### config.mk
export PLATFORM = ihp-sg13g2
export DESIGN_NAME = tt_um_count_display_shivam
export DESIGN_NICKNAME = d
export VERILOG_FILES = /design/src/rtl/count_disp_pkg.sv /design/src/rtl/seg7_decode.sv /design/src/rtl/tt_um_count_display_shivam.sv
export SDC_FILE = /design/constraint.sdc
export NUM_CORES = 1
export LEC_CHECK = 0
export ABC_AREA = 1
export BUFFER_PORTS_ARGS = -buffer_cell sg13g2_buf_2
export CAP_MARGIN = 20
export CELL_PAD_IN_SITES_DETAIL_PLACEMENT = 1
export CELL_PAD_IN_SITES_GLOBAL_PLACEMENT = 1
export CORE_MARGIN = 25
export CORE_UTILIZATION = 40
export CTS_CLUSTER_SIZE = 4
export DETAILED_ROUTE_END_ITERATION = 16
export GPL_ROUTABILITY_DRIVEN = 1
export GPL_TIMING_DRIVEN = 0
export PLACE_DENSITY_LB_ADDON = 0.08
export SLEW_MARGIN = 20
export SYNTH_ARGS = -nofsm -noshare
export SYNTH_HDL_FRONTEND = slang
export SYNTH_SLANG_ARGS = --single-unit
### constraint.sdc
create_clock -name clk -period 4.2 [get_ports clk]
set_input_delay 0.63 -clock clk [delete_from_list [all_inputs] [get_ports clk]]
set_output_delay 0.63 -clock clk [all_outputs]
set_load 0.03 [all_outputs]
### src/rtl/count_disp_pkg.sv
// Shared types and constants for the count display tile: FSM states,
// scan defaults, digit-select codes, blank glyph and the BCD add-3 helper.
package count_disp_pkg;

   typedef enum logic {
      IDLE = 1'b0,
      CONV = 1'b1
   } state_e;

   localparam int unsigned SCAN_DIV_DEFAULT = 1024;

   // Eight shifts are counted 0..7, so three bits are enough.
   localparam int BIT_CNT_W = 3;

   localparam logic [2:0] SEL_D0 = 3'b001;  // units / low nibble
   localparam logic [2:0] SEL_D1 = 3'b010;  // tens / high nibble
   localparam logic [2:0] SEL_D2 = 3'b100;  // hundreds

   localparam logic [6:0] SEG_BLANK = 7'h00;

   // Double-dabble correction: a BCD nibble of 5 or more overflows past 9
   // once shifted, so it is pre-biased by 3 before the shift.
   function automatic logic [3:0] add3(input logic [3:0] nib);
      return (nib >= 4'd5) ? nib + 4'd3 : nib;
   endfunction

endpackage

### src/rtl/seg7_decode.sv
// Hex nibble to common-cathode 7-segment glyph, bit order {g,f,e,d,c,b,a}.
module seg7_decode (
   input  logic [3:0] nibble_i,
   output logic [6:0] seg_o
);

   // Standard glyph table for 0-9 and A, b, C, d, E, F.
   always_comb begin
      unique case (nibble_i)
         4'h0: seg_o = 7'h3F;
         4'h1: seg_o = 7'h06;
         4'h2: seg_o = 7'h5B;
         4'h3: seg_o = 7'h4F;
         4'h4: seg_o = 7'h66;
         4'h5: seg_o = 7'h6D;
         4'h6: seg_o = 7'h7D;
         4'h7: seg_o = 7'h07;
         4'h8: seg_o = 7'h7F;
         4'h9: seg_o = 7'h6F;
         4'hA: seg_o = 7'h77;
         4'hB: seg_o = 7'h7C;
         4'hC: seg_o = 7'h39;
         4'hD: seg_o = 7'h5E;
         4'hE: seg_o = 7'h79;
         default: seg_o = 7'h71;
      endcase
   end

endmodule

### src/rtl/tt_um_count_display_shivam.sv
// Count display tile: samples ui_in on a rising load strobe, converts it to
// BCD with an 8-cycle shift-and-add-3 engine, and scans three multiplexed
// 7-segment digits in decimal or hex. Define COUNT_DISP_LZB_EN to enable
// leading-zero blanking.
module tt_um_count_display_shivam
   import count_disp_pkg::*;
#(
   parameter int unsigned SCAN_DIV = SCAN_DIV_DEFAULT
) (
   input  logic       clk,
   input  logic       rst_n,
   input  logic       ena,
   input  logic [7:0] ui_in,
   input  logic [7:0] uio_in,
   output logic [7:0] uo_out,
   output logic [7:0] uio_out,
   output logic [7:0] uio_oe
);

   localparam logic [15:0] PRESC_MAX = 16'(SCAN_DIV - 1);

   state_e                 state_q, state_d;
   logic                   strb_prev_q;
   logic [7:0]             shift_q, shift_d;
   logic [7:0]             bin_q, bin_d;
   logic [9:0]             bcd_q, bcd_d;
   logic [BIT_CNT_W-1:0]   bit_cnt_q, bit_cnt_d;
   logic [1:0]             hund_q, hund_d;
   logic [3:0]             tens_q, tens_d;
   logic [3:0]             units_q, units_d;
   logic [7:0]             disp_bin_q, disp_bin_d;
   logic [15:0]            presc_q;
   logic [1:0]             digit_idx_q;
   logic [6:0]             seg_q;
   logic [2:0]             sel_q;

   logic       load;
   logic       hex_mode;
   logic [9:0] bcd_adj;
   logic [9:0] bcd_shift;
   logic [3:0] nib;
   logic       blank;
   logic [2:0] sel_d;
   logic [6:0] dec_seg;

   // Enable and the upper uio bits carry no function on this tile.
   logic unused_ok;
   assign unused_ok = &{1'b0, ena, uio_in[7:3]};

   assign hex_mode = uio_in[1];
   assign load     = uio_in[0] & ~strb_prev_q & (state_q == IDLE) & ~uio_in[2];

   // One conversion step: bias each decimal nibble, then shift the next binary bit in.
   assign bcd_adj   = {bcd_q[9:8], add3(bcd_q[7:4]), add3(bcd_q[3:0])};
   assign bcd_shift = {bcd_adj[8:0], shift_q[7]};

   // FSM next state and conversion datapath.
   always_comb begin
      // NOTE: every output gets a default first so no path leaves a latch behind.
      state_d    = state_q;
      shift_d    = shift_q;
      bin_d      = bin_q;
      bcd_d      = bcd_q;
      bit_cnt_d  = bit_cnt_q;
      hund_d     = hund_q;
      tens_d     = tens_q;
      units_d    = units_q;
      disp_bin_d = disp_bin_q;
      unique case (state_q)
         IDLE: begin
            if (load) begin
               shift_d   = ui_in;
               bin_d     = ui_in;
               bcd_d     = '0;
               bit_cnt_d = '0;
               state_d   = CONV;
            end
         end
         CONV: begin
            shift_d   = {shift_q[6:0], 1'b0};
            bcd_d     = bcd_shift;
            bit_cnt_d = bit_cnt_q + 1'b1;
            if (bit_cnt_q == {BIT_CNT_W{1'b1}}) begin
               hund_d     = bcd_shift[9:8];
               tens_d     = bcd_shift[7:4];
               units_d    = bcd_shift[3:0];
               disp_bin_d = bin_q;
               state_d    = IDLE;
            end
         end
         default: state_d = IDLE;
      endcase
   end

   // FSM state, strobe history and conversion registers.
   always_ff @(posedge clk or negedge rst_n) begin
      if (!rst_n) begin
         state_q     <= IDLE;
         strb_prev_q <= 1'b0;
         shift_q     <= '0;
         bin_q       <= '0;
         bcd_q       <= '0;
         bit_cnt_q   <= '0;
         hund_q      <= '0;
         tens_q      <= '0;
         units_q     <= '0;
         disp_bin_q  <= '0;
      end else begin
         // NOTE: non-blocking updates so every register samples pre-edge values.
         state_q     <= state_d;
         strb_prev_q <= uio_in[0];
         shift_q     <= shift_d;
         bin_q       <= bin_d;
         bcd_q       <= bcd_d;
         bit_cnt_q   <= bit_cnt_d;
         hund_q      <= hund_d;
         tens_q      <= tens_d;
         units_q     <= units_d;
         disp_bin_q  <= disp_bin_d;
      end
   end

   // Pick the nibble, blanking and select for the digit currently scanned.
   always_comb begin
      nib   = 4'h0;
      blank = 1'b0;
      sel_d = SEL_D0;
      unique case (digit_idx_q)
         2'd0: begin
            sel_d = SEL_D0;
            nib   = hex_mode ? disp_bin_q[3:0] : units_q;
         end
         2'd1: begin
            sel_d = SEL_D1;
            if (hex_mode) begin
               nib = disp_bin_q[7:4];
`ifdef COUNT_DISP_LZB_EN
               blank = (disp_bin_q[7:4] == 4'h0);
`endif
            end else begin
               nib = tens_q;
`ifdef COUNT_DISP_LZB_EN
               blank = (hund_q == 2'd0) && (tens_q == 4'h0);
`endif
            end
         end
         default: begin
            sel_d = SEL_D2;
            nib   = {2'b00, hund_q};
            if (hex_mode) begin
               blank = 1'b1;
            end else begin
`ifdef COUNT_DISP_LZB_EN
               blank = (hund_q == 2'd0);
`endif
            end
         end
      endcase
   end

   seg7_decode u_dec (
      .nibble_i (nib),
      .seg_o    (dec_seg)
   );

   // Prescaler, digit rotation and the segment/select output register.
   always_ff @(posedge clk or negedge rst_n) begin
      if (!rst_n) begin
         presc_q     <= '0;
         digit_idx_q <= '0;
         seg_q       <= '0;
         sel_q       <= '0;
      end else begin
         if (presc_q == PRESC_MAX) begin
            presc_q     <= '0;
            digit_idx_q <= (digit_idx_q == 2'd2) ? 2'd0 : digit_idx_q + 2'd1;
         end else begin
            presc_q <= presc_q + 16'd1;
         end
         seg_q <= blank ? SEG_BLANK : dec_seg;
         sel_q <= sel_d;
      end
   end

   assign uo_out  = {(state_q == CONV), seg_q};
   assign uio_out = {1'b0, sel_q, 4'b0000};
   assign uio_oe  = 8'b0111_0000;

endmodule
Word level (Yosys, flattened, before mapping)
Memories as Yosys holds them, arrays and structs flattened.
Index checks and enable logic that the tools add are counted.
Storage, ports and cells
  register bits: 76
  memory bits (read-only): 112
  input port bits: 19
  output and inout port bits: 24
  logic and storage cells: 57
  memories kept: 1
Memories
  (name not given): depth 16, bits a word 7, rd ports 1, clocked after Yosys merged registers in 0, wr ports 0, RTL line seg7_decode.sv:9  | unique case (nibble_i)
Operators by class
  $add $sub $neg: 5
  order comparisons: 2
  eq/ne operators: 5
  mux-type cells: 20
  bitwise logic cells: 6
  reductions and logical operators: 4
Operator list (number)
  9-bit case mux with 2 select lines: 1
  16-bit by 1-bit adder with 16-bit output (second input constant): 1
  16-bit by 10-bit == test with 1-bit output (second input constant): 1
  16-bit two-way mux: 1
  4-bit two-way mux: 4
  8-bit case mux with 2 select lines: 1
  3-bit case mux with 2 select lines: 2
  9-bit two-way mux: 1
  4-bit by 2-bit adder with 4-bit output (second input constant): 2
  4-bit by 3-bit greater-or-equal comparator with 1-bit output (second input constant): 2
  8-bit two-way mux: 1
  4-bit case mux with 2 select lines: 1
  7-bit two-way mux: 1
  1-bit two-way mux: 4
  2-bit AND reduction: 2
  3-bit by 1-bit adder with 3-bit output (second input constant): 1
  1-bit bitwise AND: 3
  3-bit == test (second input constant): 1
  3-bit two-way mux: 1
  1-bit NOT: 3
  2-bit by 1-bit adder with 2-bit output (second input constant): 1
  2-bit by 1-bit == test with 1-bit output (second input constant): 1
  2-bit == test (second input constant): 1
  2-bit logical NOT: 1
  other kinds (4): 4

Logic depth before layout (Yosys ltp)
Gate-level depths: netlist (run 1).
  depth after elaboration: 6
  mapped depth: 12

By module
Synthesis (run 1) repeated with hierarchy kept, for this count alone.
Second synthesis, totals
  cells, all modules: 380
  area, all modules: 6232.3 um2
By module, submodules not included
  tt_um_count_display_shivam: times used 1, cells an instance 343, area each 5911.2 um2, sequential area each 3723.1 um2
  seg7_decode: times used 1, cells an instance 37, area each 321.1 um2, sequential area each 0.0 um2

Least setup slack after synthesis (run 1)
Ideal clock, no wire load.
  path type: input to register
  start: in uio_in[1]
  end: reg seg_q[0]
  setup time: 123 ps
  data arrival time: 1540 ps
  slack: 2537 ps
  stages on the path: 10
  path buffers: 1
  cells stage by stage: buf_2 > inv_1 > o21ai_1 > a21oi_1 > a21oi_1 > inv_1 > a21oi_1 > inv_1 > a21oi_1 > nor3_1
Between the ends
  longest elaborated chain between the ends: 4
Ends and longest elaborated chain
  start, declared: RTL line tt_um_count_display_shivam.sv:14  | input logic [7:0] uio_in,
  4-bit two-way mux, on equally long branches: RTL line tt_um_count_display_shivam.sv:135, tt_um_count_display_shivam.sv:131
  4-bit case mux with 2 select lines: RTL line tt_um_count_display_shivam.sv:128  | unique case (digit_idx_q)
  memory read 16 x 7 bit
  7-bit two-way mux *: RTL line tt_um_count_display_shivam.sv:180  | seg_q <= blank ? SEG_BLANK : dec_seg;
  end signal, assigned: RTL line tt_um_count_display_shivam.sv:180
  end, declared: RTL line tt_um_count_display_shivam.sv:34  | logic [6:0] seg_q;
Mark *: on every way between the ends. The rest lies on a longest branch, timed or not.
A chain may end at the register's enable or synchronous reset.

Worst setup path in the final report (run 1)
Ends and elaborated chain as after synthesis.

==> reports/qor.csv, run 1 <==
metric,value,unit
YS warnings,1,
die footprint,30300,µm²
top cell type's share of synthesized area,60.5,%
largest family of logic cells by synthesized area,simple AND/OR/NAND/NOR gates,
Final min period,1730,ps
"Worst Path Class, Setup",in -> reg,
Peak VDD IR,5.88,mV
max cap viols,0,
clk slew on worst S/H paths,30,ps
dpl hpwl,8630,µm
worst r2r dst,shift_q[0],
# IOs,43,
Setup WS pre-CTS,2140,ps
all-layer global routing usage,5.17,%
area share of and/or/nand/nor cells after synthesis,16.8,%
Setup Buffers After CTS,0,
fraction of layout cells with a size suffix above 1,9.80,%
WHS Path Cells,1,
latest clock arrival within the worst-skew pair,330,ps
Max Fclk,0.578,GHz
final setup margin,2470,ps
flop and latch count out of synthesis,76,
clock tree buffer depth,2,
Synth area leader,dfrbpq_1,
grt ovf,0,
post-route insts no fill,449,
PwrDens,332,nW/µm²
R2R Setup Slk,2500,ps
initial drt markers,90,
pins over their fanout limit,1,
reg-to-reg startpoint,state_q,
NumNets Final,466,
Pleak,488,nW
Antenna Nets Post-Route,0,
# DRC,0,
Area Growth Syn to Fin,13.9,%
Post-Syn Area,6150,µm²
vias in the first global route,2854,
Root Buffer Master,buf_4,
reg2reg path depth,10,
WHS Endpoint,presc_q[0],
largest net degree at the start of global routing,17,
Die Span Y,174,µm
Tap Count,0,
Ant. Diodes,0,
row cnt,32,
largest cells by area after synthesis,"dfrbpq_1, nand2_1, o21ai_1, inv_1, a21oi_1",
Mean Syn Cell Area,16.5,µm²
# resized after CTS,0,
worst hold path class,reg -> reg,
failing checks,fanout limit,
post-synthesis mux area share,0.590,%
Worst Setup End Kind,flop,
Worst-Margin Slew,397,ps
dpl cells,428,
drt pass-1 iters,4,
total negative slack,0,ps
number of vias per cell,5.70,
core region area,14900,µm²
post-synth cell types,23,
final wirelength,11100,µm
total CTS buffers,17,
RSZ-0062 raised after global routing,no,
Port Buffers,22,
startpoint types,primary input,
Hold Crit Start,presc_q[0],
Final Hold Violating Endpoints,0,
detailed-route via count,2560,
Clock Sinks,76,
Horiz. Die Dim,174,µm
drt wl/cell,24.8,µm
run status,"complete, but fails checks",
Starting Density,41.2,%
Post-Synthesis Cells,373,
initial antenna violation count,0,
post-synthesis sequential area ratio,60.5,%
gp weighted congestion,0.474,
# setup viols final,0,
hold-fix buffers at CTS,0,
Worst Path Arrival,1940,ps
CTS tree,done,
fin. max-slew vios,0,
CP required,4410,ps
relative slew slack,84.1,%
Worst Path Max Fanout,8,
clk_skew,3.93,ps
H-tree depth,4,
final period utilization,41.2,%
first-pass GRT wire length,17900,µm
xor and xnor area share after synthesis,3.07,%
compound-gate portion of the synthesized area,11.7,%
logic make-up (layout without fill, tap and decap cells):
group / after synthesis / after routing
flip-flops: 76 / 76
multiplexers: 2 / 2
buffers and inverters: 72 / 137
AO/OA/AOI/OAI: 78 / 78
XOR/XNOR: 13 / 13
other: 2 / 13
AND/OR/NAND/NOR: 130 / 130
layout by cell type, fill, tap and decap left out:
master    synthesis  routed
a21oi_1          28      28
tiehi             1       3
inv_1            49      53
xnor2_1          10      10
o21ai_1          46      46
nand2b_1          2       2
xor2_1            3       3
a22oi_1           3       3
a21o_1            1       1
buf_4             0       1
nand4_1           3       3
nor3_1            5       5
dfrbpq_1         76      76
buf_8             0      16
mux2_1            2       2
buf_1            22      44
nand2_2           1       1
nand3_1          12      12
and3_1            1       1
nor2_1           30      30
nand2_1          67      67
buf_2             1      23
tielo             1      10
nor2b_1           6       6
nor3_2            3       3
sequential cells by signal (all words and copies together) (netlist names), 2 cells and up:
register / cells
disp_bin_q: 8
shift_q: 8
bcd_q: 9
bin_q: 8
presc_q: 16
seg_q: 7
hund_q: 2
bit_cnt_q: 3
sel_q: 3
tens_q: 4
units_q: 4
digit_idx_q: 2
report_power, final:
part	internal, mW	total (mW)	switching, mW
Sequential	1.28	1.34	0.0624
Clock	0.289	0.479	0.189
Combinational	0.173	0.500	0.327
Total	1.74	2.32	0.578
per-layer routing:
| metal | vias up | part of all wire (%) | GRT usage (%) | routed length (µm) |
|---|---|---|---|---|
| Metal2 | 1169 | 54 | 12.4 | 6000 |
| Metal3 | 11 | 46 | 8.67 | 5060 |
| Metal5 | - | 0 | 0 | 0 |
| Metal4 | 0 | 0.47 | 0 | 52 |
| Metal1 | 1380 | - | - | - |
area by class of cell:
type | count | area [µm²]
clock inverters | 4 | 21.8
plain buffers | 23 | 169
inverters | 49 | 267
multi-input cells | 223 | 1980
tie cells | 13 | 94.3
fillers | 1024 | 7920
repair buffers | 44 | 359
clock buffers | 17 | 392
flip-flops and latches | 76 | 3720
synth_stat cells, drive strengths merged:
master,n
a22oi,3
xor2,3
tiehi,1
a21oi,28
nand4,3
nor3,8
and3,1
dfrbpq,76
buf,23
inv,49
nand2,68
nand2b,2
o21ai,46
nand3,12
nor2,30
tielo,1
mux2,2
xnor2,10
a21o,1
nor2b,6
worst max-delay path: stages:
cell and delay [ps]:
buf_2 70, buf_1 160, inv_1 160, o21ai_1 120, a21oi_1 60, a21oi_1 250, inv_1 170, a21oi_1 150
inv_1 70, a21oi_1 70, nor3_1 40
worst max-delay path by stage:
stage / start / end / slack (ps) / cells past startpoint
after detailed placement: uio_in[1] / seg_q[0] / 2140 / 11
after CTS: uio_in[1] / seg_q[0] / 2490 / 11
after global placement: uio_in[1] / seg_q[0] / 2280 / 10
after global routing: state_q / bcd_q[5] / 2310 / 10
final: uio_in[1] / seg_q[0] / 2470 / 11
after floorplan: uio_in[1] / seg_q[0] / 2540 / 10
per-stage QoR:
step | util (%) | hold WS [ps] | area (µm²) | total power, mW
floorplan | - | 242 | 6230 | 1.68
global placement | 43.1 | 267 | 6430 | 1.82
detailed placement | 44.2 | 272 | 6590 | 1.86
CTS | 46.9 | 282 | 7000 | 2.35
global route | 46.9 | 290 | 7000 | 2.46
finish | 46.9 | 277 | 7000 | 2.32
Power figures use the tool's default switching activity.
==> run 2, diff against run 1 <==
--- a/config.mk
+++ b/config.mk
@@ -5,7 +5,7 @@
 export SDC_FILE = /design/constraint.sdc
 export NUM_CORES = 1
 export LEC_CHECK = 0
-export ABC_AREA = 1
+export ABC_AREA = 0
 export BUFFER_PORTS_ARGS = -buffer_cell sg13g2_buf_2
 export CAP_MARGIN = 20
 export CELL_PAD_IN_SITES_DETAIL_PLACEMENT = 1
==> constraint.sdc (replaced) <==
create_clock -name clk -period 1.4 [get_ports clk]
set_input_delay 0.21 -clock clk [delete_from_list [all_inputs] [get_ports clk]]
set_output_delay 0.21 -clock clk [all_outputs]
set_load 0.03 [all_outputs]
==> reports/qor.csv, run 2 <==
metric,value,unit,change
first-pass GRT wire length,17600,µm,-1.6%
fraction of layout cells with a size suffix above 1,13.0,%,+3.2 points
WHS Path Cells,2,,+1
"Top FF cell, synth",dfrbpq_1,,
Area Growth Syn to Fin,14.6,%,
Clock Sinks,76,,unchanged
WHS Endpoint,seg_q[1],,
most frequent cells in the layout,"dfrbpq_1, buf_1, nand2_1",,
Worst path slowest cell,dlygate4sd3_1,,
worst hold path class,in -> reg,,
YS warnings,1,,unchanged
fin area,7260,µm²,+3.7%
flop and latch count out of synthesis,76,,unchanged
detailed-route via count,2376,,-7.2%
reg-to-reg startpoint,state_q,,
Worst Path Arrival,1540,ps,-400 ps
startpoint types,primary input,,
clock tree buffer depth,2,,unchanged
Post-Syn Area,6340,µm²,+3.1%
Metal2 Wirelength,6250,µm,+4.3%
reg2reg path depth,5,,-5
core region area,15200,µm²,+1.6%
gp weighted congestion,0.483,,+2.0%
Pleak,507,nW,+3.8%
# DRC,0,,unchanged
Post-Place Cell Area,6810,µm²,+3.4%
Horiz. Die Dim,176,µm,+1.1%
Ant. Diodes,0,,unchanged
Root Buffer Master,buf_4,,
Post-Synthesis Cells,315,,-16%
Worst path depth,7,,-4
Worst Path Max Fanout,8,,unchanged
latest clock arrival within the worst-skew pair,330,ps,about the same
Antenna Nets Post-Route,0,,unchanged
critical path cell sequence,dlygate4sd3_1 > buf_2 > inv_1 > nor4_2 > buf_1 > buf_1 > mux2_1,,
row cnt,32,,unchanged
Starting Density,41.8,%,+0.61 points
PwrDens,952,nW/µm²,+190%
Max Fclk,0.755,GHz,
final wirelength,11000,µm,-0.59%
die footprint,30900,µm²,+2.2%
initial drt markers,125,,+39%
post-synth cell types,34,,+48%
# IOs,43,,unchanged
register with the most flip-flops,presc_q,,
WL Metal3,4760,µm,-6.0%
"slowest stage delay, CP",350,ps,+100 ps
post-synthesis sequential area ratio,58.7,%,-1.8 points
R2R Setup Slk,80,ps,-2420 ps
"Top cell by count, worst path",buf_1,,
run status,"complete, but fails checks",,
max reg flops,16,,unchanged
dpl hpwl,8550,µm,-0.94%
"Buf+Inv Stages, Crit Path",5,,unchanged
initial antenna violation count,0,,unchanged
most common cell in the synthesized netlist,dfrbpq_1,,
grt ovf,0,,unchanged
RSZ-0062 raised after global routing,no,,
"leading cell type in the layout, fill and taps excluded",dfrbpq_1,,
dpl cells,375,,-12%
# setup viols final,0,,unchanged
post-route insts no fill,399,,-11%
"Worst Path Class, Setup",in -> reg,,
max cap viols,0,,unchanged
Peak VDD IR,7.55,mV,+28%
CTS tree,done,,
final period utilization,94.6,%,
top cell type's share of synthesized area,58.7,%,-1.8 points
Die Span Y,176,µm,+1.1%
failing checks,fanout limit,,
pins over their fanout limit,1,,unchanged
Final min period,1320,ps,
Tap Count,0,,unchanged
all-layer global routing usage,5.09,%,-0.084 points
Worst-Margin Slew,341,ps,-56.6 ps
Hold Crit Start,uio_in[1],,
Post-synth top cells,"dfrbpq_1, nand2_1, mux2_1, o21ai_1, buf_1",,
CP top delay family,buffers and inverters,,
Port Buffers,22,,unchanged
number of vias per cell,5.95,,+4.4%
worst r2r dst,bin_q[5],,
clk slew on worst S/H paths,30,ps,about the same
clk_skew,3.79,ps,-0.145 ps
CP required,1610,ps,-2800 ps
relative slew slack,86.4,%,+2.3 points
largest net degree at the start of global routing,17,,unchanged
H-tree depth,4,,unchanged
Metal4 WL,36,µm,-31%
total CTS buffers,17,,unchanged
Worst Setup End Kind,flop,,
NumNets Final,416,,-11%
largest cells by area after synthesis,"dfrbpq_1, mux2_1, nand2_1, o21ai_1, xnor2_1",,
Final Hold Violating Endpoints,0,,unchanged
Synth area leader,dfrbpq_1,,
Mean Syn Cell Area,20.1,µm²,+22%
top flop regs,"presc_q (16), bcd_q (9)",,
vias in the first global route,2650,,-7.1%
fin. max-slew vios,0,,unchanged
drt pass-1 iters,4,,unchanged
drt wl/cell,27.7,µm,+12%
## run 2: changes by cell type after synthesis, sizes merged, moves of 6 or more
cell    change
inv        -39
a221oi      +6
mux2       +26
a22oi       +7
nand2      -34
o21ai      -19
a21oi      -22
buf         +6
nor2       -18
## run 2: worst max-delay path by stage
stage	slack (ps)	end	from
2_1_floorplan	230	seg_q[1]	uio_in[1]
3_3_place_gp	-50	presc_q[5]	rst_n
3_5_place_dp	-350	seg_q[5]	uio_in[1]
4_1_cts	50	seg_q[5]	digit_idx_q[0]
5_1_grt	7	bin_q[5]	state_q
6_report	80	bin_q[5]	uio_in[0]
## run 2: cell families (layout without fill, tap and decap cells)
group	after synthesis	in the layout	synth area share (%)
buffers and inverters	39	112	4.95
multiplexers	31	31	9.85
AND/OR/NAND/NOR	93	93	12.9
XOR/XNOR	19	19	4.35
AO/OA/AOI/OAI	55	55	9.01
flip-flops	76	76	58.7
other	2	13	0.229
## run 2: layout make-up
class	count	area, µm²
repair buffers	52	430
multi-input cells	198	2290
tie cells	13	94.3
inverters	10	54.4
clock inverters	4	21.8
fillers	963	7890
flip-flops and latches	76	3720
clock buffers	17	392
plain buffers	29	259
## run 2: report_power, final
part           switching [mW]  total (mW)  internal [mW]
combinational           0.773        1.42          0.647
clock                   0.565        1.43          0.868
sequential              0.269        4.06           3.79
## run 2: timing repair
| item | 4_1_cts | 5_1_grt |
|---|---|---|
| hold buffers | 1 | 0 |
| hold endpoints to repair | 1 | 0 |
| setup buffers | 1 | 1 |
| resized for setup | 1 | 2 |
| endpoints found under the setup margin | 2 | 11 |
| pin swaps | 1 | 2 |
## run 2: worst reg2reg max path, delay by kind of cell (launching register included)
kind,cells,stage delay (ps)
buf+inv,3,480
mux,1,200
simple gates,1,340
flops,1,180
## run 2: routing by layer
| layer | global-route usage, % | share of wire, % |
|---|---|---|
| Metal2 | 13.0 | 57 |
| Metal3 | 7.95 | 43 |
| Metal4 | 0 | 0.33 |
| Metal5 | 0 | 0 |
## run 2: through the flow
| step | utilization (%) | TNS (ps) | worst slack [ps] | total power [mW] | hold slack [ps] |
|---|---|---|---|---|---|
| CTS | 47.9 | 0 | 53.7 | 6.97 | 12.3 |
| global route | 47.9 | 0 | 6.63 | 7.29 | 12.2 |
| floorplan | - | 0 | 226 | 5.04 | 242 |
| detailed placement | 45.0 | -2030 | -350 | 5.52 | 268 |
| finish | 47.9 | 0 | 76.0 | 6.92 | 23.9 |
| global placement | 43.7 | -1770 | -47.1 | 5.44 | 266 |
==> run 3, diff against run 2 <==
==> constraint.sdc (replaced) <==
create_clock -name clk -period 1.4 [get_ports clk]
set_input_delay 0.07 -clock clk [delete_from_list [all_inputs] [get_ports clk]]
set_output_delay 0.07 -clock clk [all_outputs]
set_load 0.03 [all_outputs]
==> reports/qor.csv, run 3 (synthesis results as in run 2) <==
metric,value,unit,change
"Top cell by count, worst path",buf_1,,
grt ovf,0,,unchanged
Worst Path Max Fanout,8,,unchanged
Worst path slowest cell,nor4_2,,
initial drt markers,133,,+6.4%
final wirelength,11100,µm,+0.57%
initial antenna violation count,0,,unchanged
row cnt,32,,unchanged
detailed-route via count,2396,,+0.84%
Root Buffer Master,buf_4,,
# DRC,0,,unchanged
total CTS buffers,17,,unchanged
fin. max-slew vios,0,,unchanged
critical path cell sequence,buf_1 > nor4_2 > buf_1 > buf_1 > mux2_1,,
top flop regs,"presc_q (16), bcd_q (9)",,
failing checks,fanout limit,,
CP top delay family,buffers and inverters,,
drt pass-1 iters,4,,unchanged
NumNets Final,425,,+2.2%
Worst-Margin Slew,341,ps,-0.233 ps
Final Hold Violating Endpoints,0,,unchanged
largest net degree at the start of global routing,17,,unchanged
Ant. Diodes,0,,unchanged
gp weighted congestion,0.483,,unchanged
"Buf+Inv Stages, Crit Path",3,,-2
first-pass GRT wire length,17800,µm,+1.1%
pins over their fanout limit,1,,unchanged
Starting Density,41.8,%,unchanged
latest clock arrival within the worst-skew pair,330,ps,about the same
fraction of layout cells with a size suffix above 1,12.5,%,-0.53 points
Port Buffers,22,,unchanged
final period utilization,94.4,%,-0.22 points
Pleak,500,nW,-1.3%
Clock Sinks,76,,unchanged
# setup viols final,0,,unchanged
post-route insts no fill,408,,+2.3%
Tap Count,0,,unchanged
core region area,15200,µm²,unchanged
drt wl/cell,27.2,µm,-1.6%
Area Growth Syn to Fin,16.9,%,
register with the most flip-flops,presc_q,,
Worst Setup End Kind,flop,,
"slowest stage delay, CP",340,ps,about the same
"Worst Path Class, Setup",reg -> reg,,
CP required,1610,ps,about the same
die footprint,30900,µm²,unchanged
Final min period,1320,ps,-3.05 ps
most frequent cells in the layout,"dfrbpq_1, buf_1, nand2_1",,
number of vias per cell,5.87,,-1.4%
PwrDens,935,nW/µm²,-1.8%
max cap viols,0,,unchanged
Fillers,956,,-0.73%
# IOs,43,,unchanged
max reg flops,16,,unchanged
relative slew slack,86.4,%,about the same
Max Fclk,0.757,GHz,+0.23%
clk slew on worst S/H paths,30,ps,about the same
Antenna Nets Post-Route,0,,unchanged
CTS tree,done,,
H-tree depth,4,,unchanged
Horiz. Die Dim,176,µm,unchanged
clock tree buffer depth,2,,unchanged
dpl cells,375,,unchanged
Worst Path Arrival,1530,ps,about the same
vias in the first global route,2682,,+1.2%
Total Power,6.93,mW,+0.17%
Die Span Y,176,µm,unchanged
Setup WS pre-CTS,-210,ps,+140 ps
startpoint types,flop,,
run status,"complete, but fails checks",,
RSZ-0062 raised after global routing,no,,
final setup margin,79.0,ps,+3.05 ps
clk_skew,3.46,ps,-0.323 ps
Peak VDD IR,7.55,mV,about the same
all-layer global routing usage,5.13,%,+0.041 points
dpl hpwl,8550,µm,unchanged
fin util,48.9,%,+0.96 points
worst hold path class,in -> reg,,
"leading cell type in the layout, fill and taps excluded",dfrbpq_1,,
[run 3: layout make-up]
cell class	count	area, µm²	share of cell area (%)
buffer	29	259	3.50
clock buffer	17	392	5.29
clock inverter	4	21.8	0.294
inverter	10	54.4	0.735
multi-input combinational	198	2290	30.9
sequential	76	3720	50.3
tie	13	94.3	1.27
timing repair buffer	61	575	7.76
[run 3: per-layer routing]
metal   vias up  track usage [%]  share of wire, %  routed length (µm)
Metal1     1316                -                 -                   -
Metal2     1076             13.2                57                6330
Metal3        4             7.89                43                4740
Metal4        0                0              0.32                  36
Metal5        -                0                 0                   0
[run 3: what timing repair did]
item	4_1_cts	5_1_grt
setup endpoints to repair	1	11
hold buffers	10	0
cloned	0	0
hold endpoints to repair	19	0
pin swaps	1	2
resized for setup	0	2
setup buffers	1	1
[run 3: power by group]
part,internal [mW],switching (mW)
Sequential,3.80,0.269
Clock,0.868,0.563
Combinational,0.660,0.773
[run 3: worst reg2reg max path, stage by stage, from the launching register on]
cell and delay, ps:
dfrbpq_1 180, buf_1 130, nor4_2 340, buf_1 160
buf_1 190, mux2_1 200
[run 3: final timing paths]
path / start / endpoint / slack [ps] / depth (start not counted)
hold reg to reg: digit_idx_q[1] / sel_q[2] / 270 / 0
min in group asynchronous: rst_n / strb_prev_q / 170 / 3
hold / removal: uio_in[2] / shift_q[1] / 60 / 4
max in group asynchronous: rst_n / seg_q[2] / 620 / 5
setup reg to reg: state_q / bin_q[5] / 80 / 5
setup / recovery: state_q / bin_q[5] / 80 / 5
[run 3: stage by stage]
stage / setup TNS [ps] / area [µm²] / hold slack [ps]
2_1_floorplan: 0 / 6420 / 102
3_3_place_gp: 0 / 6620 / 168
3_5_place_dp: -1070 / 6810 / 169
4_1_cts: 0 / 7400 / 38.3
5_1_grt: 0 / 7410 / 45.5
6_report: 0 / 7410 / 60.2
